<file path="src/rtl/plic_pkg.sv">
// Shared PLIC definitions: claim FSM state encoding and width helpers.
package plic_pkg;

  typedef enum logic [1:0] {
    StIdle,
    StResp,
    StHold
  } claim_st_e;

  function automatic int unsigned pbits(input int unsigned priorities);
    return (priorities <= 2) ? 1 : $clog2(priorities);
  endfunction

  function automatic int unsigned idbits(input int unsigned sources);
    return $clog2(sources + 1);
  endfunction

endpackage

</file>
<file path="src/rtl/plic_claim_ctrl_if.sv">
// Claim/complete bus between a PLIC target port and its requester.
interface plic_claim_ctrl_if #(
  parameter int unsigned IDBITS = 4
) ();

  logic              claim_rd;
  logic              claim_rdy;
  logic              claim_vld;
  logic [IDBITS-1:0] claim_id;
  logic              complete_wr;
  logic [IDBITS-1:0] complete_id;

  modport master (
    output claim_rd, complete_wr, complete_id,
    input  claim_rdy, claim_vld, claim_id
  );

  modport slave (
    input  claim_rd, complete_wr, complete_id,
    output claim_rdy, claim_vld, claim_id
  );

endinterface

</file>
<file path="src/rtl/plic_prio_max.sv">
// Combinational highest-priority search; ties resolve to the lowest ID, ID 0 = none.
module plic_prio_max import plic_pkg::*; #(
  parameter int unsigned SOURCES = 8,
  parameter int unsigned PBITS   = 3,
  localparam int unsigned IDBITS = idbits(SOURCES)
) (
  input  logic [SOURCES-1:0]       req,
  input  logic [SOURCES*PBITS-1:0] prio,
  output logic [IDBITS-1:0]        best_id,
  output logic [PBITS-1:0]         best_pri
);

  // Strict compare keeps the earlier (lower) ID on ties; prio 0 never beats the zero seed.
  always_comb begin
    best_id  = '0;
    best_pri = '0;
    for (int unsigned i = 0; i < SOURCES; i++) begin
      if (req[i] && (prio[i*PBITS +: PBITS] > best_pri)) begin
        best_pri = prio[i*PBITS +: PBITS];
        best_id  = IDBITS'(i + 1);
      end
    end
  end

endmodule

</file>
<file path="src/rtl/plic_claim_ctrl.sv">
// PLIC per-target claim/complete controller. Optional in-service tracking under
// PLIC_INSERVICE_CHK_EN (completes for IDs not currently claimed are dropped).
module plic_claim_ctrl import plic_pkg::*; #(
  parameter int unsigned SOURCES    = 8,
  parameter int unsigned PRIORITIES = 8,
  localparam int unsigned PBITS     = pbits(PRIORITIES),
  localparam int unsigned IDBITS    = idbits(SOURCES)
) (
  input  logic                     clk,
  input  logic                     rst_n,
  input  logic [SOURCES-1:0]       ip,
  input  logic [SOURCES-1:0]       ie,
  input  logic [SOURCES*PBITS-1:0] prio,
  input  logic [PBITS-1:0]         threshold,
  output logic                     eip,
  output logic [SOURCES-1:0]       claim,
  output logic [SOURCES-1:0]       complete,
  plic_claim_ctrl_if.slave         bus
);

  claim_st_e          state_q;
  logic               claim_vld_q;
  logic               eip_q;
  logic [IDBITS-1:0]  best_id_q;
  logic [PBITS-1:0]   best_pri_q;
  logic [SOURCES-1:0] complete_q;

  logic [IDBITS-1:0]  best_id_c;
  logic [PBITS-1:0]   best_pri_c;
  logic               claim_hit;
  logic [SOURCES-1:0] cmpl_oh;
  logic [SOURCES-1:0] cmpl_fwd;

  plic_prio_max #(
    .SOURCES (SOURCES),
    .PBITS   (PBITS)
  ) u_prio_max (
    .req      (ip & ie),
    .prio     (prio),
    .best_id  (best_id_c),
    .best_pri (best_pri_c)
  );

  // eip_q holds best_pri > threshold as sampled with the accepted claim.
  assign claim_hit = claim_vld_q && eip_q && (best_pri_q != '0);

  always_comb begin
    claim   = '0;
    cmpl_oh = '0;
    for (int unsigned i = 0; i < SOURCES; i++) begin
      claim[i]   = claim_hit && (best_id_q == IDBITS'(i + 1));
      cmpl_oh[i] = bus.complete_wr && (bus.complete_id == IDBITS'(i + 1));
    end
  end

`ifdef PLIC_INSERVICE_CHK_EN
  logic [SOURCES-1:0] inservice_q;

  assign cmpl_fwd = cmpl_oh & inservice_q;

  // Set after clear so a same-cycle claim of the completed ID wins.
  always_ff @(posedge clk) begin
    if (!rst_n) begin
      inservice_q <= '0;
    end else begin
      inservice_q <= (inservice_q & ~cmpl_oh) | claim;
    end
  end
`else
  assign cmpl_fwd = cmpl_oh;
`endif

  always_ff @(posedge clk) begin
    if (!rst_n) begin
      state_q     <= StIdle;
      claim_vld_q <= 1'b0;
      eip_q       <= 1'b0;
      best_id_q   <= '0;
      best_pri_q  <= '0;
      complete_q  <= '0;
    end else begin
      best_id_q   <= best_id_c;
      best_pri_q  <= best_pri_c;
      eip_q       <= (best_pri_c > threshold);
      complete_q  <= cmpl_fwd;
      claim_vld_q <= 1'b0;
      unique case (state_q)
        StIdle: begin
          if (bus.claim_rd) begin
            state_q     <= StResp;
            claim_vld_q <= 1'b1;
          end
        end
        StResp:  state_q <= StHold;
        StHold:  state_q <= StIdle;
        default: state_q <= StIdle;
      endcase
    end
  end

  assign eip           = eip_q;
  assign complete      = complete_q;
  assign bus.claim_rdy = (state_q == StIdle);
  assign bus.claim_vld = claim_vld_q;
  assign bus.claim_id  = claim_hit ? best_id_q : '0;

endmodule

</file>
<file path="src/flat_wrapper.sv">
// flat-port wrapper written by rule: the top's interface ports become plain ports
module plic_claim_ctrl_flat import plic_pkg::*;
#(
  parameter int unsigned SOURCES    = 8,
  parameter int unsigned PRIORITIES = 8,
  localparam int unsigned PBITS     = pbits(PRIORITIES),
  localparam int unsigned IDBITS    = idbits(SOURCES)
)
  (clk, rst_n, ip, ie, prio, threshold, eip, claim, complete, bus_claim_rd, bus_complete_wr, bus_complete_id, bus_claim_rdy, bus_claim_vld, bus_claim_id);
  plic_claim_ctrl_if #(.IDBITS((4))) bus_i ();
  input  logic clk;
  input  logic rst_n;
  input  logic [SOURCES-1:0] ip;
  input  logic [SOURCES-1:0] ie;
  input  logic [SOURCES*PBITS-1:0] prio;
  input  logic [PBITS-1:0] threshold;
  output logic eip;
  output logic [SOURCES-1:0] claim;
  output logic [SOURCES-1:0] complete;
  input wire logic [$bits(bus_i.claim_rd)-1:0] bus_claim_rd;
  input wire logic [$bits(bus_i.complete_wr)-1:0] bus_complete_wr;
  input wire logic [$bits(bus_i.complete_id)-1:0] bus_complete_id;
  output wire logic [$bits(bus_i.claim_rdy)-1:0] bus_claim_rdy;
  output wire logic [$bits(bus_i.claim_vld)-1:0] bus_claim_vld;
  output wire logic [$bits(bus_i.claim_id)-1:0] bus_claim_id;
  assign bus_i.claim_rd = bus_claim_rd;
  assign bus_i.complete_wr = bus_complete_wr;
  assign bus_i.complete_id = bus_complete_id;
  assign bus_claim_rdy = bus_i.claim_rdy;
  assign bus_claim_vld = bus_i.claim_vld;
  assign bus_claim_id = bus_i.claim_id;
  plic_claim_ctrl #(.SOURCES(SOURCES), .PRIORITIES(PRIORITIES)) u_core (.clk(clk), .rst_n(rst_n), .ip(ip), .ie(ie), .prio(prio), .threshold(threshold), .eip(eip), .claim(claim), .complete(complete), .bus(bus_i));
endmodule
</file>
<file path="config.mk">
export PLATFORM = asap7
export DESIGN_NAME = plic_claim_ctrl_flat
export DESIGN_NICKNAME = d
export VERILOG_FILES = /design/src/rtl/plic_pkg.sv /design/src/rtl/plic_claim_ctrl_if.sv /design/src/rtl/plic_prio_max.sv /design/src/rtl/plic_claim_ctrl.sv /design/src/flat_wrapper.sv
export SDC_FILE = /design/constraint.sdc
export NUM_CORES = 1
export LEC_CHECK = 0
export ABC_AREA = 0
export BUFFER_PORTS_ARGS = -buffer_cell BUFx3_ASAP7_75t_R
export CORE_MARGIN = 1
export CORE_UTILIZATION = 53
export CORNER = TC
export CTS_BUF_LIST = BUFx4_ASAP7_75t_R
export DETAILED_ROUTE_END_ITERATION = 12
export PLACE_DENSITY = 0.84
export RECOVER_POWER = 100
export SLEW_MARGIN = 10
export SYNTH_ARGS = -nofsm -noshare
export SYNTH_HDL_FRONTEND = slang
export SYNTH_SLANG_ARGS = --single-unit
</file>
<file path="constraint.sdc">
# times in ps, capacitances in fF
create_clock -name clk -period 1000 [get_ports clk]
set_input_delay 200 -clock clk [delete_from_list [all_inputs] [get_ports clk]]
set_output_delay 200 -clock clk [all_outputs]
set_load 5 [all_outputs]
</file>
# After elaboration in Yosys (flattened, before gate mapping)
# Cells that the tools add are included.
# word_totals
elab_cells,86
inputBits,51
mem_bits_rw,0
output_inout_bits,23
mem_count,0
latchBits,0
register_bits,19
mem_bits_ro,0
# classes
n_mul,0
reduce_logical,30
n_shift,0
eq_ne,18
n_bitwise,2
addsub,0
magnitude_cmp,9
div_mod_pow,0
n_mux,20
# op_table
operator,count
$eq A4 B3 Y1 const B,8
$mux W4,8
$logic_and A1 B1 Y1,26
$gt A3 B3 Y1,8
$mux W3,8
$eq A4 B2 Y1 const B,4
$and A8 B8 Y8,1
$eq A4 B1 Y1 const B,2
$eq A4 B4 Y1 const B,2
$pmux W2 S2,1
$gt A3 B1 Y1 const B,1
$reduce_bool A3 Y1,1
$eq A2 B1 Y1 const B,1
$logic_not A2 Y1,1
$mux W1,2
$mux W2,1
$ne A2 B2 Y1 const B,1
$reduce_and A2 Y1,1
$reduce_or A2 Y1,1
$not A1 Y1,1

# Logic depth before layout (Yosys ltp)
# Gate-level depths: netlist of the first run.
# logic_depth
word_depth,25
depth_mapped,20
depth_no_buf,20

# By module
# Synthesis of the first run repeated with hierarchy kept, for this count alone.
# hier_totals
hier_cells,271
hier_area_um2,30.531
# modules_own_cells
mod,instances,area_each_um2,seq_area_each_um2,cells_per_inst
plic_prio_max,1,19.071,0.000,180
plic_claim_ctrl,1,11.460,5.540,91

# Least setup slack after synthesis of the first run
# No wires, ideal clock.
# synth_path
path_kind,input-to-reg
startpoint,input prio[0]
endpoint,"register u_core.eip_q, in the netlist u_core.eip"
path_buffers,0
stages,20
slack_ps,187.7
t_arrival_ps,792.1
required_time_ps,979.7
setup_time_ps,20.3
cell_sequence,INVx1 -> OA211x2 -> OR4x2 -> AO32x1 -> AND4x2 -> OA211x2 -> OA211x2 -> OA22x2 -> OR4x1 -> AO21x2 -> AND5x1 -> OR4x1 -> NAND3x1 -> AO21x1 -> OA21x2 -> NOR2x2 -> AO32x1 -> OR3x1 -> AO222x2 -> NAND2x2
# synth_via
elab_chain_cells,25
# synth_lines
item,line,text
"start, declared",flat_wrapper.sv:15,input logic [SOURCES*PBITS-1:0] prio;
$gt A3 B1 Y1,plic_prio_max.sv:18,if (req[i] && (prio[i*PBITS +: PBITS] > best_pri)) begin
$logic_and A1 B1 Y1,plic_prio_max.sv:18,
$mux W3 *,plic_prio_max.sv:18,
$gt A3 B3 Y1,plic_prio_max.sv:18,
$logic_and A1 B1 Y1,plic_prio_max.sv:18,
$mux W3 *,plic_prio_max.sv:18,
$gt A3 B3 Y1,plic_prio_max.sv:18,
$logic_and A1 B1 Y1,plic_prio_max.sv:18,
(+9 left out),--,
$mux W3 *,plic_prio_max.sv:18,
$gt A3 B3 Y1,plic_prio_max.sv:18,
$logic_and A1 B1 Y1,plic_prio_max.sv:18,
$mux W3 *,plic_prio_max.sv:18,
$gt A3 B3 Y1,plic_prio_max.sv:18,
$logic_and A1 B1 Y1,plic_prio_max.sv:18,
$mux W3 *,plic_prio_max.sv:18,
$gt A3 B3 Y1 *,plic_claim_ctrl.sv:84,eip_q <= (best_pri_c > threshold);
"end signal, assigned",plic_claim_ctrl.sv:84,
"end, declared",plic_claim_ctrl.sv:23,logic eip_q;
# Every way passes the cells marked *; elsewhere a longest branch is shown, timed or not.
# A chain may end at the register's enable or synchronous reset.

# Worst setup path in the final report of the first run
# Ends and elaborated chain as after synthesis.

==> run summary, run 1 <==
Placement Cell Area - 35.6 um^2
PortBufs - 73
Num ports - 74
Vias post-DR - 2,530
Crit path DAT - 853 ps
CP startpoint kind - input pin
First-pass GRT wire length - 930 um
Final hold vios - 0
Vias in the first global route - 2,392
Layout Skew - 0.221 ps
Area leader, netlist - DFFHQNx1
Sequential element share of the synthesized area - 0.199
Worst hold slack - 62.4 ps
Global route total overflow - 0
Antenna Nets Post-Route - 0
Residual DRC count - 0
Synth unique cells - 35
#FFs+latches synth - 19
Die area - 85.4 um^2
CP required - 1039 ps
Fin area - 35.6 um^2
DR pass1 iterations - 4
Die Wd - 9.24 um
Ant. Diodes - 0
Top cells by area, synth - DFFHQNx1 (20%), AND3x1 (8.2%), AND2x2 (7.9%), INVx1 (7.9%), NAND2x1 (5.7%)
Achievable frequency - 1.23 GHz
Mapped Area - 27.8 um^2
Post-detail-place hpwl - 482 um
Postcts setup bufs - 0
GRT Util Overall - 0.0789
CTS root buf - BUFx4
Placeable core area - 50.4 um^2
Int Power - 0.0000475 W
Outcome - complete, no violations
Post-route clock period utilization - 0.814
Syn_area_per_cell - 0.107 um^2
Peak supply drop - 0.560 mV
Resized Gates After CTS - 0
Slew @ Worst Pin - 55.0 ps
Fin nets - 387
Critical Path End Type - flip-flop
Num CTS Buffers - 3
Power per standard cell area - 2060 nW/um^2
Fin util - 0.705
Static leakage - 30.7 nW
Switching Fraction - 0.351
Slew Limit Fails - 0
Starting Density - 0.551
Std cell rows - 26
Crit path time final - 814 ps
CTS max path bufs - 2
R2r startpoint - u_core.state_q[0]
YS warnings - 1
Reg-to-Reg End - u_core.state_q[1]
R2R cell count - 2
H-tree depth - 1
RePlAce Congestion - 0.545
Clk pwr share - 0.168
Sw power - 0.0000257 W
Final setup viols - 0
Routed vias/inst - 6.54
Pin count of the biggest net entering global routing - 12
Crit path max fanout - 7
Kind of critical path - in2reg
Die Y - 9.24 um
DR WL/cell - 1.40 um
Combinational power share - 0.478
Worst reg2reg setup slack - 888 ps
Mapped Cells - 259
Total clock sinks - 19
Clock Latency Late Sink - 51 ps
Routed wire length - 543 um
Layout cell share with drive strength beyond 1 - 0.442
Synth top area share - 0.199
Syn-to-layout area delta - 28.0%
Min-delay worst type - reg2reg
DRT iter0 DRCs - 69
Syn_nets - 310
Max transition margin - 0.828
Worst setup path startpoint - prio[0]
Critical Path End - u_core.eip
Sequential Power Share - 0.354
Fin Setup TNS - 0 ps
RSZ-0062 raised after global routing - no
Max-cap viol count - 0
CTS clk-pin slew, worst paths - 21 ps
Hold bufs inserted after CTS - 0
CTS tree - done
==> cells in the mapped netlist <==
master,count
AND5x1,3
AND4x2,2
AO222x2,1
INVx1,50
AOI22x1,2
OA31x2,1
OA211x2,11
AND3x1,26
OR3x1,3
AO21x1,14
DFFHQNx1,19
AND2x2,25
AO211x2,3
NOR2x1,13
NAND2x1,18
AO221x2,2
NAND3x1,5
OR4x2,1
OA221x2,1
AO32x1,5
OR2x4,1
OAI21x1,5
OR2x2,7
BUFx2,1
OA21x2,13
AOI21x1,6
NOR2x2,1
OA22x2,2
OAI22x1,2
OR4x1,5
AND4x1,4
NAND2x2,1
AOI211x1,3
AO21x2,1
AO22x1,2
==> registers in the layout, indices dropped and copies added, names as in the netlist <==
name and flops:
u_core.complete 8, u_core.best_pri_q 3, u_core.eip 1, u_core.bus.claim_vld 1, u_core.state_q 2, u_core.best_id_q 4
==> area by class of cell <==
cell class | instances | area (um^2)
timing repair buffer | 73 | 5.99
clock inverter | 1 | 0.0583
inverter | 50 | 2.19
multi-input combinational | 189 | 20.0
sequential | 19 | 5.54
tap | 52 | 1.52
fill | 295 | 14.9
clock buffer | 3 | 0.306
==> power by group through the flow <==
stage          sequential [W]  clock [W]  combinational (W)
2_1_floorplan       0.0000267          0          0.0000266
3_3_place_gp        0.0000268          0          0.0000351
3_5_place_dp        0.0000268          0          0.0000354
4_1_cts             0.0000259  0.0000124          0.0000355
5_1_grt             0.0000260  0.0000131          0.0000368
6_report            0.0000259  0.0000123          0.0000350
==> critical path: stages <==
cell     delay (ps)
BUFx2            18
INVx1             8
OA211x2          36
OR4x1            54
AO32x1           47
AND4x2           23
OA211x2          32
OA211x2          36
OA22x2           28
OR4x1            41
AO21x1           39
AND5x1           34
OR4x1            41
NAND3x1          23
AO21x1           21
OA21x2           29
NOR2x2           13
AO32x1           37
OR3x1            31
AO222x2          44
NAND2x2          13
==> metrics by stage <==
stage               cells  total power [W]  worst slack, ps
finish                387        0.0000732              186
global route          387        0.0000759              173
floorplan             259        0.0000533              188
detailed placement    383        0.0000622              150
global placement      383        0.0000619              157
CTS                   387        0.0000737              208
==> worst min-delay path by stage <==
stage | from | slack, ps | end | depth (start not counted)
floorplan | u_core.state_q[0] | 60 | u_core.bus.claim_vld | 1
global placement | u_core.state_q[0] | 61 | u_core.bus.claim_vld | 1
detailed placement | u_core.state_q[0] | 62 | u_core.bus.claim_vld | 1
CTS | u_core.state_q[0] | 62 | u_core.bus.claim_vld | 1
global route | u_core.state_q[0] | 64 | u_core.bus.claim_vld | 1
finish | u_core.state_q[0] | 62 | u_core.bus.claim_vld | 1
==> placed cells by master (no fill, tap or decap), drive strengths merged, types with 8 or more instances in the layout <==
cell type and instances:
NAND2 19, NOR2 14, AO21 15, DFFHQN 19, INV 51, BUF 76, OA211 11, OR2 8
OA21 13, AND3 26, AND2 25
==> per-layer routing <==
metal / vias to the layer above / wire (um) / global-route usage
M7: - / 0 / 0
M5: 0 / 34 / 0.0325
M2: 1273 / 216 / 0.178
M1: 1063 / - / -
M4: 34 / 57 / 0.0227
M3: 160 / 235 / 0.151
M6: 0 / 0 / 0
==> cell families (layout without fill, tap and decap cells) <==
logic type,count (synthesis),in the layout,synth area share
buffers and inverters,51,127,0.0813
and+or+nand+nor,115,115,0.391
AOI/OAI and AO/OA,74,74,0.328
DFF,19,19,0.199
No activity file was read; power rests on OpenSTA's default activity.
==> run 2, diff against run 1 <==
- clock period: 1000 -> 810 ps (I/O delays scaled with it)
==> run summary, run 2 (synthesized netlist as in run 1, its figures left out) <==
Static leakage - 31.5 nW
Largest register FFs - 8
Crit path DAT - 812 ps
Tot Pwr - 0.0000929 W
Postcts setup bufs - 0
Combinational power share - 0.476
Kind of critical path - in2reg
Max-cap viol count - 0
Vias post-DR - 2,577
Hold Crit Depth - 1
Worst Hold Endpoint - u_core.bus.claim_vld
Crit path max fanout - 7
Ant. Diodes - 0
Post-route clock period utilization - 0.954
Power per standard cell area - 2570 nW/um^2
R2R cell count - 2
Max transition margin - 0.833
Resized Gates After CTS - 0
Reg-to-Reg End - u_core.state_q[1]
CP required - 849 ps
RePlAce Congestion - 0.547
RSZ-0062 raised after global routing - no
GRT Util Overall - 0.0804
Post-detail-place hpwl - 493 um
Worst setup path startpoint - prio[0]
Critical Path End Type - flip-flop
CTS max path bufs - 2
Global route total overflow - 0
Slew @ Worst Pin - 53.6 ps
DR WL/cell - 1.40 um
Final hold vios - 0
Residual DRC count - 0
Int Power - 0.0000613 W
PortBufs - 73
CP startpoint kind - input pin
Die Wd - 9.24 um
Min-delay src - u_core.state_q[0]
Fin nets - 393
Hold bufs inserted after CTS - 0
Slew Limit Fails - 0
M2 Use GR - 0.179
Pin count of the biggest net entering global routing - 12
Fin area - 36.1 um^2
Crit path time final - 773 ps
Routed vias/inst - 6.56
Clock Latency Late Sink - 50 ps
Layout cell share with drive strength beyond 1 - 0.452
Starting Density - 0.551
Clk pwr share - 0.179
M3 usage - 0.158
Total clock sinks - 19
Num ports - 74
First-pass GRT wire length - 955 um
Sw power - 0.0000316 W
Peak supply drop - 0.867 mV
CTS root buf - BUFx4
Routed wire length - 549 um
CTS tree - done
Achievable frequency - 1.29 GHz
Std cell rows - 26
Most frequent cells in the layout - BUFx3 (52), INVx1 (50), BUFx2 (27)
Switching Fraction - 0.340
Num CTS Buffers - 3
Final Non-Filler Cells - 393
Commonest non-fill, non-tap cell in the layout - BUFx3
Sequential Power Share - 0.345
Fin Setup TNS - 0 ps
Placeable core area - 50.4 um^2
Die Y - 9.24 um
Layout Skew - 0.324 ps
R2r startpoint - u_core.state_q[0]
Placed cell count - 389
Worst reg2reg setup slack - 700 ps
Min-delay worst type - reg2reg
DR pass1 iterations - 4
H-tree depth - 1
Fillcell total - 286
Antenna Nets Post-Route - 0
Outcome - complete, no violations
GRT busiest layer - M2
Die area - 85.4 um^2
CTS clk-pin slew, worst paths - 20 ps
Placement Cell Area - 36.1 um^2
Vias in the first global route - 2,446
Final setup viols - 0
Syn-to-layout area delta - 30.0%
DRT iter0 DRCs - 36
M4 track demand over resource - 0.0227
[run 2: metrics by stage]
step,hold WS [ps],setup slack (ps),util
2_1_floorplan,59.8,35.7,-
3_3_place_gp,60.9,6.43,0.717
3_5_place_dp,61.8,-1.40,0.717
4_1_cts,62.0,57.6,0.725
5_1_grt,65.0,26.4,0.717
6_report,62.3,36.9,0.717
[run 2: how the worst max path moves through the flow]
stage / endpoint / slack, ps / depth (start not counted)
3_5_place_dp: u_core.eip / -1 / 21
4_1_cts: u_core.eip / 58 / 21
2_1_floorplan: u_core.eip / 36 / 20
5_1_grt: u_core.eip / 26 / 21
3_3_place_gp: u_core.eip / 6 / 21
6_report: u_core.eip / 37 / 21
[run 2: worst max-delay path: stages]
cell     delay [ps]
BUFx2            18
INVx1             8
OA211x2          36
OR4x1            53
AO32x1           44
AND4x2           22
OA211x2          33
OA211x2          36
OA22x2           28
OR4x1            41
AO21x1           39
AND5x1           34
OR4x1            42
NAND3x1          24
AO21x1           21
OA21x2           29
NOR2x2           14
AO32x1           37
OR3x1            31
AO222x2          45
NAND2x2          13
[run 2: routing by layer]
metal	up-vias	share of wire	wire length, um
M1	1075	-	-
M2	1303	0.40	218
M3	169	0.45	248
M4	30	0.091	50
M5	0	0.056	31
M6	0	0	0
M7	-	0	0
[run 2: layout make-up]
class                           instances  area (um^2)  share of cell area
Clock buffer                            4        0.408              0.0113
Timing Repair Buffer                   79         6.52               0.180
Tap cell                               52         1.52              0.0420
Multi-Input combinational cell        189         20.0               0.552
Inverter                               50         2.19              0.0605
Sequential cell                        19         5.54               0.153
[run 2: power by group through the flow]
stage / clock (W) / sequential, W / combinational (W)
after floorplan: 0 / 0.0000330 / 0.0000328
after global placement: 0 / 0.0000331 / 0.0000442
after detailed placement: 0 / 0.0000331 / 0.0000446
after CTS: 0.0000167 / 0.0000320 / 0.0000447
after global routing: 0.0000175 / 0.0000321 / 0.0000462
final: 0.0000166 / 0.0000320 / 0.0000442
